===== src/rtl/second_game_field.sv =====
// second_game_field: scrolling obstacle map, player square and
// run/crash FSM for the second game; state advances once per frame tick.
module second_game_field #(
    parameter int          SCREEN_WIDTH   = 400,
    parameter int          SCREEN_HEIGHT  = 600,
    parameter int          PLAYER_SIZE    = 20,
    parameter int          PLAYER_START_Y = 540,
    parameter int          PLAYER_STEP    = 4,
    parameter int          CELL_LOG2      = 5,
    parameter int          SCROLL_STEP    = 2,
    parameter int          CRASH_FRAMES   = 60,
    parameter logic [15:0] LFSR_SEED      = 16'hACE1,
    localparam int         XW             = $clog2(SCREEN_WIDTH),
    localparam int         YW             = $clog2(SCREEN_HEIGHT)
) (
    input  logic          i_clk,
    input  logic          i_rst,
    input  logic          i_frame_tick,
    input  logic          i_start,
    input  logic          i_left,
    input  logic          i_right,
    input  logic [XW-1:0] i_screen_x,
    input  logic [YW-1:0] i_screen_y,
    output logic          o_is_obstacle,
    output logic [XW-1:0] o_square_x,
    output logic [YW-1:0] o_square_y,
    output logic          o_playing,
    output logic          o_game_over,
    output logic [15:0]   o_score
);
    localparam int CELL = 1 << CELL_LOG2;
    localparam int COLS = (SCREEN_WIDTH + CELL - 1) / CELL;
    localparam int ROWS = (SCREEN_HEIGHT + CELL - 1) / CELL + 1;
    localparam int RW   = $clog2(ROWS);
    localparam int CW   = $clog2(COLS);
    localparam int CFW  = $clog2(CRASH_FRAMES);
    localparam int SW   = CELL_LOG2;
    localparam int QW   = YW + 2 - CELL_LOG2;
    localparam int PW   = XW + 1 - CELL_LOG2;

    localparam logic [XW:0]    X_MIN   = (XW+1)'(PLAYER_SIZE);
    localparam logic [XW:0]    X_MAX   = (XW+1)'(SCREEN_WIDTH - 1 - PLAYER_SIZE);
    localparam logic [XW:0]    X_STEP  = (XW+1)'(PLAYER_STEP);
    localparam logic [XW:0]    X_HALF  = (XW+1)'(PLAYER_SIZE);
    localparam logic [YW:0]    Y_HALF  = (YW+1)'(PLAYER_SIZE);
    localparam logic [XW-1:0]  X_MID   = XW'(SCREEN_WIDTH / 2);
    localparam logic [YW-1:0]  Y_START = YW'(PLAYER_START_Y);
    localparam logic [CFW-1:0] C_LAST  = CFW'(CRASH_FRAMES - 1);

    typedef enum logic [1:0] {
        S_IDLE,
        S_PLAY,
        S_CRASH
    } state_t;

    typedef logic [ROWS-1:0][COLS-1:0] map_t;

    state_t         state;
    map_t           map;
    logic [SW-1:0]  scroll_off;
    logic [XW-1:0]  square_x;
    logic [15:0]    score;
    logic [15:0]    lfsr;
    logic           row_toggle;
    logic [CFW-1:0] crash_cnt;

    // Row = (y + CELL - scroll) / CELL; row 0 stays above screen until scrolled in.
    function automatic logic lookup(
        input logic [XW:0]   x,
        input logic [YW:0]   y,
        input map_t          m,
        input logic [SW-1:0] s
    );
        logic [YW+1:0] ys;
        logic [XW:0]   col;
        logic [YW+1:0] row;
        ys  = {1'b0, y} + (YW+2)'(CELL) - (YW+2)'(s);
        col = x >> CELL_LOG2;
        row = ys >> CELL_LOG2;
        if (col >= (XW+1)'(COLS) || row >= (YW+2)'(ROWS))
            return 1'b0;
        return m[row[RW-1:0]][col[CW-1:0]];
    endfunction

    logic [XW:0]     cx_lo, cx_hi, x_next;
    logic [YW:0]     cy_lo, cy_hi;
    logic            hit;
    logic [SW:0]     scroll_sum;
    logic            wrap;
    logic [COLS-1:0] new_row;
    logic            lfsr_fb;

    always_comb begin
        cx_lo = {1'b0, square_x} - X_HALF;
        cx_hi = {1'b0, square_x} + X_HALF;
        cy_lo = {1'b0, Y_START} - Y_HALF;
        cy_hi = {1'b0, Y_START} + Y_HALF;
        hit   = lookup(cx_lo, cy_lo, map, scroll_off)
              | lookup(cx_hi, cy_lo, map, scroll_off)
              | lookup(cx_lo, cy_hi, map, scroll_off)
              | lookup(cx_hi, cy_hi, map, scroll_off);
    end

    always_comb begin
        x_next = {1'b0, square_x};
        if (i_right && !i_left)
            x_next = (x_next + X_STEP > X_MAX) ? X_MAX : x_next + X_STEP;
        else if (i_left && !i_right)
            x_next = (x_next < X_MIN + X_STEP) ? X_MIN : x_next - X_STEP;
    end

    // scroll_off < CELL, so the carry bit alone marks a new row.
    assign scroll_sum = {1'b0, scroll_off} + (SW+1)'(SCROLL_STEP);
    assign wrap       = scroll_sum[SW];
    assign new_row    = row_toggle ? (lfsr[COLS-1:0] & lfsr[15:16-COLS]) : '0;
    assign lfsr_fb    = lfsr[15] ^ lfsr[13] ^ lfsr[12] ^ lfsr[10];

    always_ff @(posedge i_clk) begin
        if (i_rst) begin
            state      <= S_IDLE;
            map        <= '0;
            scroll_off <= '0;
            square_x   <= X_MID;
            score      <= '0;
            lfsr       <= LFSR_SEED;
            row_toggle <= 1'b0;
            crash_cnt  <= '0;
        end else begin
            unique case (state)
                S_IDLE: begin
                    if (i_start) begin
                        state      <= S_PLAY;
                        map        <= '0;
                        score      <= '0;
                        scroll_off <= '0;
                        square_x   <= X_MID;
                    end
                end
                S_PLAY: begin
                    if (hit) begin
                        state     <= S_CRASH;
                        crash_cnt <= '0;
                    end else if (i_frame_tick) begin
                        square_x   <= x_next[XW-1:0];
                        scroll_off <= scroll_sum[SW-1:0];
                        if (wrap) begin
                            map        <= {map[ROWS-2:0], new_row};
                            row_toggle <= ~row_toggle;
                            lfsr       <= {lfsr[14:0], lfsr_fb};
                            if (score != 16'hFFFF)
                                score <= score + 16'd1;
                        end
                    end
                end
                S_CRASH: begin
                    if (i_frame_tick) begin
                        if (crash_cnt == C_LAST)
                            state <= S_IDLE;
                        else
                            crash_cnt <= crash_cnt + 1'b1;
                    end
                end
                default: state <= S_IDLE;
            endcase
        end
    end

    assign o_is_obstacle = lookup({1'b0, i_screen_x}, {1'b0, i_screen_y},
                                  map, scroll_off);
    assign o_square_x    = square_x;
    assign o_square_y    = Y_START;
    assign o_playing     = (state == S_PLAY);
    assign o_game_over   = (state == S_CRASH);
    assign o_score       = score;

endmodule


===== config.mk =====
export PLATFORM = ihp-sg13g2
export DESIGN_NAME = second_game_field
export DESIGN_NICKNAME = d
export VERILOG_FILES = /design/src/rtl/second_game_field.sv
export SDC_FILE = /design/constraint.sdc
export NUM_CORES = 1
export LEC_CHECK = 0
export ABC_AREA = 1
export BUFFER_PORTS_ARGS = -buffer_cell sg13g2_buf_2
export CAP_MARGIN = 20
export CORE_ASPECT_RATIO = 1.25
export CORE_MARGIN = 25
export CORE_UTILIZATION = 40
export CTS_BUF_LIST = sg13g2_buf_2 sg13g2_buf_4 sg13g2_buf_8
export DETAILED_ROUTE_END_ITERATION = 10
export REMOVE_ABC_BUFFERS = 1
export SETUP_SLACK_MARGIN = 0.3
export SLEW_MARGIN = 10
export SYNTH_ARGS = -nofsm -noshare
export SYNTH_HDL_FRONTEND = slang
export SYNTH_SLANG_ARGS = --single-unit

===== constraint.sdc =====
create_clock -name i_clk -period 3.32 [get_ports i_clk]
set_input_delay 0.664 -clock i_clk [delete_from_list [all_inputs] [get_ports i_clk]]
set_output_delay 0.664 -clock i_clk [all_outputs]
set_load 0.05 [all_outputs]

**Yosys cells after proc, flatten, opt, wreduce, memory -nomap -nowiden**

Index checks and enable logic that the tools add are counted.

- Register bits after elaboration: 315
- Input port bits: 25
- Output and inout bits: 38
- Logic and storage cells: 158

- Add/subtract/negate cells: 11
- Order comparisons: 14
- Equal/unequal tests: 14
- Mux-type cells: 64
- Bitwise logic cells: 9
- Reductions and logical operators: 19

Operators by type and width:

| cell | count |
|---|---|
| $mux 260 | 4 |
| $pmux 260 s2 | 1 |
| $bmux 13 s5 | 3 |
| $mux 16 | 5 |
| $mux 9 | 7 |
| $mux 13 | 4 |
| $pmux 16 s2 | 1 |
| $sub 10x5->11 const A | 2 |
| $ge 7x5->1 const B | 3 |
| $bmux 1 s4 | 5 |
| $mux 1 | 20 |
| $lt 5x6->1 const B | 3 |
| $mux 6 | 3 |
| $pmux 9 s2 | 1 |
| $add 16x1->16 const B | 1 |
| $ne 16x16->1 const B | 1 |
| $reduce_and 4->1 | 4 |
| $lt 4x5->1 const B | 3 |
| $mux 5 | 3 |
| $and 13x13->13 | 1 |
| $pmux 6 s2 | 1 |
| $sub 11x5->12 | 1 |
| $add 10x6->11 const B | 1 |
| $add 9x3->10 const B | 1 |
| 28 further kinds | 52 |

**Depth between registers and ports, before layout**

Gate-level depths: netlist (run 1).

- Depth in word-level cells: 11
- Gate-level depth with buffers: 26
- Gate-level depth less buffers: 22

**Worst setup path after synthesis (run 1)**

Ideal clock, no wire load.

- Path type: input to output
- From: input port i_screen_y[3]
- To: output port o_is_obstacle
- Arrival: 2340 ps
- Required time: 2656 ps
- Path slack: 316 ps
- Stages: 23
- Path buffers: 4
- Cells stage by stage: nor2_1 nor2_1 nand2_1 nand2_1 nand4_1 buf_4 inv_1 nand3_1 buf_2 nand2_1 buf_4 nand2_2 nor2_1 buf_2 inv_4 a21o_1 a21oi_1 nor2_1 nand2_1 nand2_1 nand2_1 nand2_1 nor2_1

- Cells in the longest elaborated chain, start to end: 7
- Elaborated cells between the ends (all ways): 10
- Those cells by class: add/sub (2); order compare (1); mux (6); reduce/logical (1)

Ends and longest elaborated chain:

| what | RTL line | source |
|---|---|---|
| start: declaration | 23 | `input logic [YW-1:0] i_screen_y,` |
| $add 10x6->11 (*) | 77 | `ys = {1'b0, y} + (YW+2)'(CELL) - (YW+2)'(s);` |
| $sub 11x5->12 (*) | 77 |  |
| $bmux 13 s5 | 82 | `return m[row[RW-1:0]][col[CW-1:0]];` |
| $mux 13 (not written as such) | 82 |  |
| $bmux 1 s4 | 82 |  |
| $mux 1 (not written as such) | 82 |  |
| $mux 1 (*) | 82 |  |
| end: declaration | 24 | `output logic o_is_obstacle,` |

Every way passes the cells marked *; elsewhere a longest branch is shown, timed or not. The select of a mux whose other input is x is not followed.

**Final worst setup path (run 1)**

- From: input port i_screen_y[1]
- To: output port o_is_obstacle

The elaborated chain is that of the path after synthesis.

==> metrics, run 1 <==
die height 375.8 um; fin nets 2815; Initial Utilization 0.4063; Final Power 0.01017 W; vias per cell 5.542; Final min period approximately 3.2 ns; drt total wl 64810 um; Core Rows 85; stages on the worst setup path 27; post-synthesis mux area share 0; first-pass GRT wire length 102800 um; die width 310.6 um; cell family with most CP delay simple AND/OR/NAND/NOR gates; Metal2 Wirelength 35100 um; Synth Instances 2273; Comb pwr share 0.262; post-detail-place hpwl 50460 um; Fin. Hold Viols 0; Max VDD drop approximately 7.1 mV; status complete, no violations; Synth Warn # 1; Syn-to-layout area delta 11.61%; RR Endpoint map[150]; drt drc 0; highest clock rate approximately 310 MHz; endpoint class of the critical path output port; Max Slew Vio Count 0; # hold bufs at CTS 0; DRT iter0 DRCs 870; tapcell count 0; hold path start map[6]; Crit Path Class in2out; I/O Pins 63; CP Data Arrival Time about 2.6 ns; Reg power frac 0.536; layout cell share with drive strength beyond 1 0.2097; switching part of the total 0.2772; input/output buffers 46; Lkg Pwr 3019 nW; Int Power about 0.0074 W; mean post-synth cell area roughly 15 um^2; die area 116700 um^2; Final ANT Viol Nets 0; RR Startpoint scroll_off[1]; Startpoint Class input port; complex-gate fraction of the synthesized area 0.1496; Via Count 15463; CP bufs+invs 8; Clk pwr share 0.202; cell count of the worst hold path 2; vias in the first global route 15728; clock skew 0.008900 ns; simple-gate share of the synthesized area 0.2304; Hold EP map[19]; gpl congestion between 0.4 and 0.5; CTS max path bufs 3; CTS clk-pin slew, worst paths 0.03 ns; first drt pass iteration count 5; largest net degree at the start of global routing 9; CTS Sinks ~310; FF-to-FF setup slack roughly 0.52 ns; most frequent cells in the layout 328 x o21ai_1, 326 x inv_1, 317 x tiehi, 313 x dfrbpq_1, 304 x nand2_1; XOR/XNOR Fraction of Synth Area 0.005129; Critical Path RT 2.66 ns; core area 83590 um^2; number of antenna diodes 0; routed length on Metal4 2450 um; RSZ-0062 raised after global routing true; H-tree depth 3; Final setup viols 0; Largest stage delay, worst path between 0.1 and 0.15 ns; drt wl/cell approximately 23 um; CTS root buffer buf_8; Num CTS Buffers 49; Psw 0.002820 W; CTS tree built; P per Cell Area approximately 270 nW/um^2; max-fanout violation count 0; CP max FO 8; slowest CP cell o21ai_1; worst skew pair latency 0.30 ns; Metal3 WL 27260 um; final period utilization 0.9729; count of cell types in the netlist 34; worst hold path class reg2reg; flip-flop and latch count after synthesis 313; sequential share of the synthesized area 0.4515; Mapped Area 33960 um^2; main combinational cell family by area after synthesis simple AND/OR/NAND/NOR gates; TNS Setup 0 ns; initial antenna violation count 0; Reg2Reg Depth 22; CP Launch Point i_screen_y[1]; GRT overflow 0; Slew HR 0.8653; most common cell after layout, fill and taps aside o21ai_1; Max Cap Violations 0; slew at the pin with the worst max-slew slack 0.3377 ns; Global Route Usage Sum 0.07197
per-layer routing:
layer   global-route usage  vias up  share of wire
Metal5                   0        -              0
Metal4            0.001766        0          0.038
Metal2              0.1855     6889           0.54
Metal3              0.1085      383           0.42
Metal1                   -     8191              -
stage by stage:
stage                 util  std cells  area (um^2)  hold WS (ns)  worst slack [ns]
floorplan                -       2431        32670        0.2646            -2.790
global placement    0.4238       2722        35430        0.2723           -0.2225
detailed placement  0.4240       2724        35440        0.2774           -0.2470
CTS                 0.4490       2784        37530        0.2821            0.1551
global route        0.4535       2790        37900        0.2924          -0.06023
finish              0.4535       2790        37900        0.2845           0.08991
cell families after synthesis:
logic type | Yosys count
and+or+nand+nor | 891
AOI/OAI and AO/OA | 549
buffers and inverters | 506
DFF | 313
xor gates and xnor gates | 12
other | 2
tightest hold or removal path, cell delays in order (launching register included):
cell,delay [ns]
dfrbpq_1,0.17
nand2_1,0.04
o21ai_1,0.04
what timing repair did:
item,4_1_cts,5_1_grt
setup buffers,9,6
gates resized for setup,131,58
pin swaps,54,42
endpoints found under the setup margin,62,139
state kept, by name, summed over array words and instances, names as in the netlist:
signal,flops
o_square_x,8
scroll_off,4
lfsr,16
row_toggle,1
state,2
crash_cnt,6
o_score,16
map,260
area by class of cell:
| class | count | area, um^2 |
|---|---|---|
| repair buffers | 308 | 3609 |
| flip-flops and latches | 313 | 15330 |
| fillers | 5139 | 45680 |
| tie cells | 323 | 2344 |
| clock buffers | 49 | 1156 |
| multi-input cells | 1452 | 13520 |
| inverters | 343 | 1921 |
| clock inverters | 2 | 23.59 |
cell usage after synthesis, drive strengths merged:
cell	number	share of area
a221oi	8	0.0034
a22oi	12	0.0038
nor3	26	0.0084
inv	343	0.056
nand2b	19	0.0052
nor2b	22	0.0064
dfrbpq	313	0.45
a21oi	194	0.052
o21ai	328	0.088
tielo	1	0.00021
tiehi	1	0.00021
nor4	1	0.00032
a21o	7	0.0026
xnor2	12	0.0051
nand4	3	0.00096
nand2	561	0.14
nand3b	2	0.00075
buf	163	0.11
nor2	103	0.024
and2	3	0.00085
nand3	151	0.040
power groups by stage:
stage / combinational, W / sequential (W) / clock, W
finish: 0.00266 / 0.00545 / 0.00206
global route: 0.00294 / 0.00547 / 0.00223
CTS: 0.00261 / 0.00546 / 0.00210
detailed placement: 0.00246 / 0.00551 / 0
global placement: 0.00240 / 0.00550 / 0
floorplan: 0.00139 / 0.00568 / 0
worst max-delay path by stage:
| stage | slack, ns | endpoint |
|---|---|---|
| 2_1_floorplan | -2.79 | map[13] |
| 3_3_place_gp | -0.22 | o_is_obstacle |
| 3_5_place_dp | -0.25 | o_is_obstacle |
| 4_1_cts | 0.16 | o_is_obstacle |
| 5_1_grt | -0.06 | o_is_obstacle |
| 6_report | 0.09 | o_is_obstacle |
No activity file was read; power rests on OpenSTA's default activity.
==> inputs of run 2 (changes only) <==
Settings changed: CAP_MARGIN 20 to 30, CORE_ASPECT_RATIO 1.25 to 1.1.
==> metrics, run 2 (same netlist as run 1, synthesis figures left out) <==
Final setup viols 1 (+1); Largest register FFs 260 (unchanged); final cell count without fillers 2804 (+0.50%); Crit Path Class in2out; Design Area, Final 37620 um^2 (-0.75%); die width 327.8 um (+5.5%); RSZ-0062 raised after global routing true; number of antenna diodes 0 (unchanged); CTS max path bufs 3 (unchanged); gpl congestion 0.5100 (+2.3%); Lkg Pwr 3027 nW (+0.26%); Num CTS Buffers 49 (unchanged); CTS tree built; Int Power 0.007307 W (-0.60%); I/O Pins 63 (unchanged); hold slack 0.2783 ns (-0.006183 ns); Final ANT Viol Nets 0 (unchanged); switching part of the total 0.2774 (about the same); DRT iter0 DRCs 793 (-8.9%); Max Slew Vio Count 0 (unchanged); Reg power frac 0.539 (+0.003); final period utilization 1.024 (+0.05065); post-layout util 0.4492 (-0.004264); status finished with violations; die area 116600 um^2 (-0.13%); first drt pass iteration count 5 (unchanged); Max Cap Violations 0 (unchanged); Fin. Hold Viols 0 (unchanged); Comb pwr share 0.257 (-0.005); Max VDD drop 7.507 mV (+5.7%); max-fanout violation count 0 (unchanged); H-tree depth 3 (unchanged); tapcell count 0 (unchanged); Via Count 15267 (-1.3%); fin nets 2829 (+0.50%); Psw 0.002807 W (-0.48%); vias per cell 5.445 (-1.8%); most frequent cells in the layout 328 x o21ai_1, 327 x inv_1, 317 x tiehi, 313 x dfrbpq_1, 304 x nand2_1; input/output buffers 46 (unchanged); worst hold path class reg2reg; die height 355.6 um (-5.4%); highest clock rate 294.3 MHz (-4.9%); CTS clk-pin slew, worst paths 0.03 ns (about the same); CTS Sinks 313 (unchanged); placed cell count 2720 (-0.15%); Reg with most FFs map; drt wl/cell 22.57 um (-2.8%); vias in the first global route 15591 (-0.87%); Global Route Usage Sum 0.06967 (-0.002302); Core Rows 80 (-5.9%); Syn-to-layout area delta 10.78%; clock skew 0.01068 ns (+0.001779 ns); Final Power 0.01012 W (-0.56%); endpoint class of the critical path output port; initial antenna violation count 0 (unchanged); first-pass GRT wire length 99570 um (-3.1%); Area after DPL 35490 um^2 (+0.14%); # hold bufs at CTS 0 (unchanged); slew at the pin with the worst max-slew slack 0.3409 ns (+0.003173 ns); worst skew pair latency 0.30 ns (about the same); Startpoint Class input port; post-route setup slack -0.07823 ns (-0.1681 ns); failing checks setup timing; CP max FO 4 (-4); Final min period 3.398 ns (+0.1681 ns); largest net degree at the start of global routing 9 (unchanged); drt drc 0 (unchanged); CTS root buffer buf_8; P per Cell Area 268.9 nW/um^2 (+0.18%); drt total wl 63300 um (-2.3%); core area 83750 um^2 (+0.20%); Clk pwr share 0.204 (+0.002); post-detail-place hpwl 48880 um (-3.1%); Slew HR 0.8640 (-0.001266); Critical Path RT 2.66 ns (about the same); CP Data Arrival Time 2.73 ns (+0.16 ns); most common cell after layout, fill and taps aside o21ai_1; GRT overflow 0 (unchanged); Initial Utilization 0.4055 (-0.0007922); layout cell share with drive strength beyond 1 0.1944 (-0.01531); FF-to-FF setup slack 0.57 ns (+0.05 ns)
-- run 2: changes by cell type in the layout (fill, tap and decap cells not counted), moves of 2 or more --
cell / change
buf_1: +26
a21oi_2: -23
inv_4: -2
buf_4: -2
nor2_1: +4
buf_2: -5
a21oi_1: +23
nor2_2: -4
buf_16: -6
-- run 2: layout make-up --
class                   count  area [um^2]
clock buffers              49         1156
clock inverters             2        23.59
fillers                  5185        46130
inverters                 343         1912
multi-input cells        1452        13380
flip-flops and latches    313        15330
tie cells                 323         2344
repair buffers            322         3475
-- run 2: path summary, 6_finish.rpt --
path,depth (start not counted),endpoint,from
max,26,o_is_obstacle,i_screen_y[3]
min,2,map[102],map[89]
max reg2reg,20,map[240],scroll_off[1]
min reg2reg,2,map[102],map[89]
-- run 2: what timing repair did --
action / in CTS / in global routing
gates resized for setup: 78 / 53
endpoints found under the setup margin: 1 / 212
setup buffers: 9 / 24
pin swaps: 21 / 23
-- run 2: through the flow --
stage	setup TNS, ns	setup slack (ns)
CTS	0	0.04154
global route	-0.2603	-0.2603
global placement	-0.2437	-0.2437
detailed placement	-0.2502	-0.2502
floorplan	-685.00	-2.790
finish	-0.07823	-0.07823
-- run 2: power groups by stage --
| stage | registers (W) | logic, W | clock network (W) |
|---|---|---|---|
| floorplan | 0.00568 | 0.00139 | 0 |
| global placement | 0.00551 | 0.00243 | 0 |
| detailed placement | 0.00551 | 0.00247 | 0 |
| CTS | 0.00546 | 0.00255 | 0.00209 |
| global route | 0.00547 | 0.00287 | 0.00223 |
| finish | 0.00546 | 0.00260 | 0.00206 |
-- run 2: worst max-delay path: stages --
cell	delay, ns
buf_8	0.06
buf_1	0.06
a22oi_1	0.09
nand2_2	0.09
buf_8	0.09
nand4_1	0.04
buf_2	0.11
buf_2	0.10
inv_1	0.05
nand3_1	0.06
buf_2	0.09
buf_1	0.07
buf_1	0.08
buf_1	0.09
buf_1	0.09
buf_1	0.07
buf_1	0.06
buf_1	0.07
buf_1	0.07
buf_1	0.07
buf_1	0.08
a22oi_1	0.07
nor3_1	0.12
nand2_2	0.08
nor2_2	0.11
buf_8	0.12
-- run 2: layer usage --
layer,wire length (um),up-vias,GRT usage
Metal5,6,-,0
Metal4,2194,2,0.004195
Metal1,-,8214,-
Metal2,33020,6728,0.1657
Metal3,28070,323,0.1140
==> inputs of run 3 (changes only) <==
Settings changed: CORE_UTILIZATION 40 to 63, PLACE_DENSITY set to 0.83.
==> metrics, run 3 (same netlist as run 1, synthesis figures left out) <==
status complete, no violations; Lkg Pwr 1210 nW (-60%); CTS root buffer buf_8; Crit Path Class in2out; Final min period 3.152 ns (-0.2464 ns); Final ANT Viol Nets 0 (unchanged); Max Slew Vio Count 0 (unchanged); Initial Utilization 0.6358 (+0.2303); slowest CP cell buf_4; H-tree depth 3 (unchanged); Max VDD drop 7.872 mV (+4.9%); CP Data Arrival Time 2.49 ns (-0.24 ns); CP max FO 7 (+3); GRT overflow 0 (unchanged); slew at the pin with the worst max-slew slack 0.3575 ns (+0.01665 ns); endpoint class of the critical path output port; worst hold path class reg2reg; die width 271.4 um (-17%); die height 293.5 um (-17%); most common cell after layout, fill and taps aside o21ai_1; highest clock rate 317.3 MHz (+7.8%); CTS Sinks 313 (unchanged); Slew HR 0.8574 (-0.006640); Syn-to-layout area delta 10.29%; vias per cell 5.703 (+4.8%); CP bufs+invs 7 (-11); CTS max path bufs 3 (unchanged); max-fanout violation count 0 (unchanged); Post-Place Worst Slack -0.04222 ns (+0.2080 ns); Num CTS Buffers 49 (unchanged); first drt pass iteration count 5 (unchanged); most frequent cells in the layout 328 x o21ai_1, 327 x inv_1, 317 x tiehi, 313 x dfrbpq_1, 298 x nand2_1; post-route setup slack 0.1681 ns (+0.2464 ns); Global Route Usage Sum 0.1012 (+0.03157); Max Cap Violations 0 (unchanged); CP dominant cell by count nand2_2; drt drc 0 (unchanged); final period utilization 0.9494 (-0.07421); drt total wl 62780 um (-0.81%); Reg with most FFs map; Critical Path RT 2.66 ns (about the same); fin nets 2807 (-0.78%); Final Power 0.01010 W (-0.13%); gpl congestion 0.5021 (-1.5%); Final setup viols 0 (-1); worst skew pair latency 0.29 ns (about the same); number of antenna diodes 0 (unchanged); layout cell share with drive strength beyond 1 0.1977 (+0.003334); drt wl/cell 22.57 um (about the same); RSZ-0062 raised after global routing true; initial antenna violation count 0 (unchanged); vias in the first global route 15540 (-0.33%); Startpoint Class input port; register area 15330 um^2 (unchanged); Largest stage delay, worst path 0.13 ns (about the same); first-pass GRT wire length 98700 um (-0.87%); largest net degree at the start of global routing 9 (unchanged); Core Rows 64 (-20%); post-detail-place hpwl 48000 um (-1.8%); tapcell count 0 (unchanged); core area 53420 um^2 (-36%); P per Cell Area 269.7 nW/um^2 (+0.30%); clock skew 0.009836 ns (-0.0008430 ns); die area 79650 um^2 (-32%); fillers 2506 (-52%); Largest register FFs 260 (unchanged); Via Count 15867 (+3.9%); CTS clk-pin slew, worst paths 0.03 ns (about the same); cell family with most CP delay simple AND/OR/NAND/NOR gates; DRT iter0 DRCs 1333 (+68%); multi-input logic area 13410 um^2 (+0.27%); CTS tree built; Fin. Hold Viols 0 (unchanged); I/O Pins 63 (unchanged); input/output buffers 46 (unchanged)
## run 3: metal layers
layer   global-route usage  vias to the layer above  routed length [um]
Metal5                   0                        -                   0
Metal4            0.003097                        0                3844
Metal3              0.1473                      617               24830
Metal2              0.2675                     7077               34110
Metal1                   -                     8173                   -
## run 3: path summary, 6_finish.rpt
path | endpoint | cells past startpoint | slack, ns | start
worst min-delay path | map[46] | 2 | 0.28 | map[33]
worst min register to register | map[46] | 2 | 0.28 | map[33]
worst max-delay path | o_is_obstacle | 25 | 0.17 | i_screen_y[2]
worst max register to register | map[98] | 20 | 0.50 | scroll_off[1]
## run 3: timing repair
item | CTS | global route
pin swaps | 21 | 37
setup buffers | 10 | 14
hold endpoints to repair | 0 | 0
gates resized for setup | 61 | 79
endpoints found under the setup margin | 1 | 207
hold buffers | 0 | 0
## run 3: area by class of cell
type / count / area share
clock buffers: 49 / 0.03085
clock inverters: 2 / 0.0006297
inverters: 343 / 0.05115
multi-input cells: 1452 / 0.3581
flip-flops and latches: 313 / 0.4093
tie cells: 323 / 0.06258
repair buffers: 300 / 0.08733
## run 3: worst min-delay path, cell delays in order (launching register included)
cell      delay, ns
dfrbpq_1       0.17
nand2_1        0.04
o21ai_1        0.04
## run 3: through the flow
stage	TNS, ns	instances	hold WS [ns]	area, um^2	util
floorplan	-685.00	2431	0.2646	32670	-
global placement	-0.01145	2707	0.2713	35310	0.6611
detailed placement	-0.04222	2707	0.2751	35310	0.6611
CTS	0	2768	0.2824	36880	0.6905
global route	0	2782	0.2959	37460	0.7013
finish	0	2782	0.2808	37460	0.7013
## run 3: power breakdown
part / internal, W / total (W) / switching, W
Clock: 0.00110 / 0.00203 / 0.000936
Combinational: 0.000849 / 0.00261 / 0.00176
Sequential: 0.00535 / 0.00546 / 0.000110
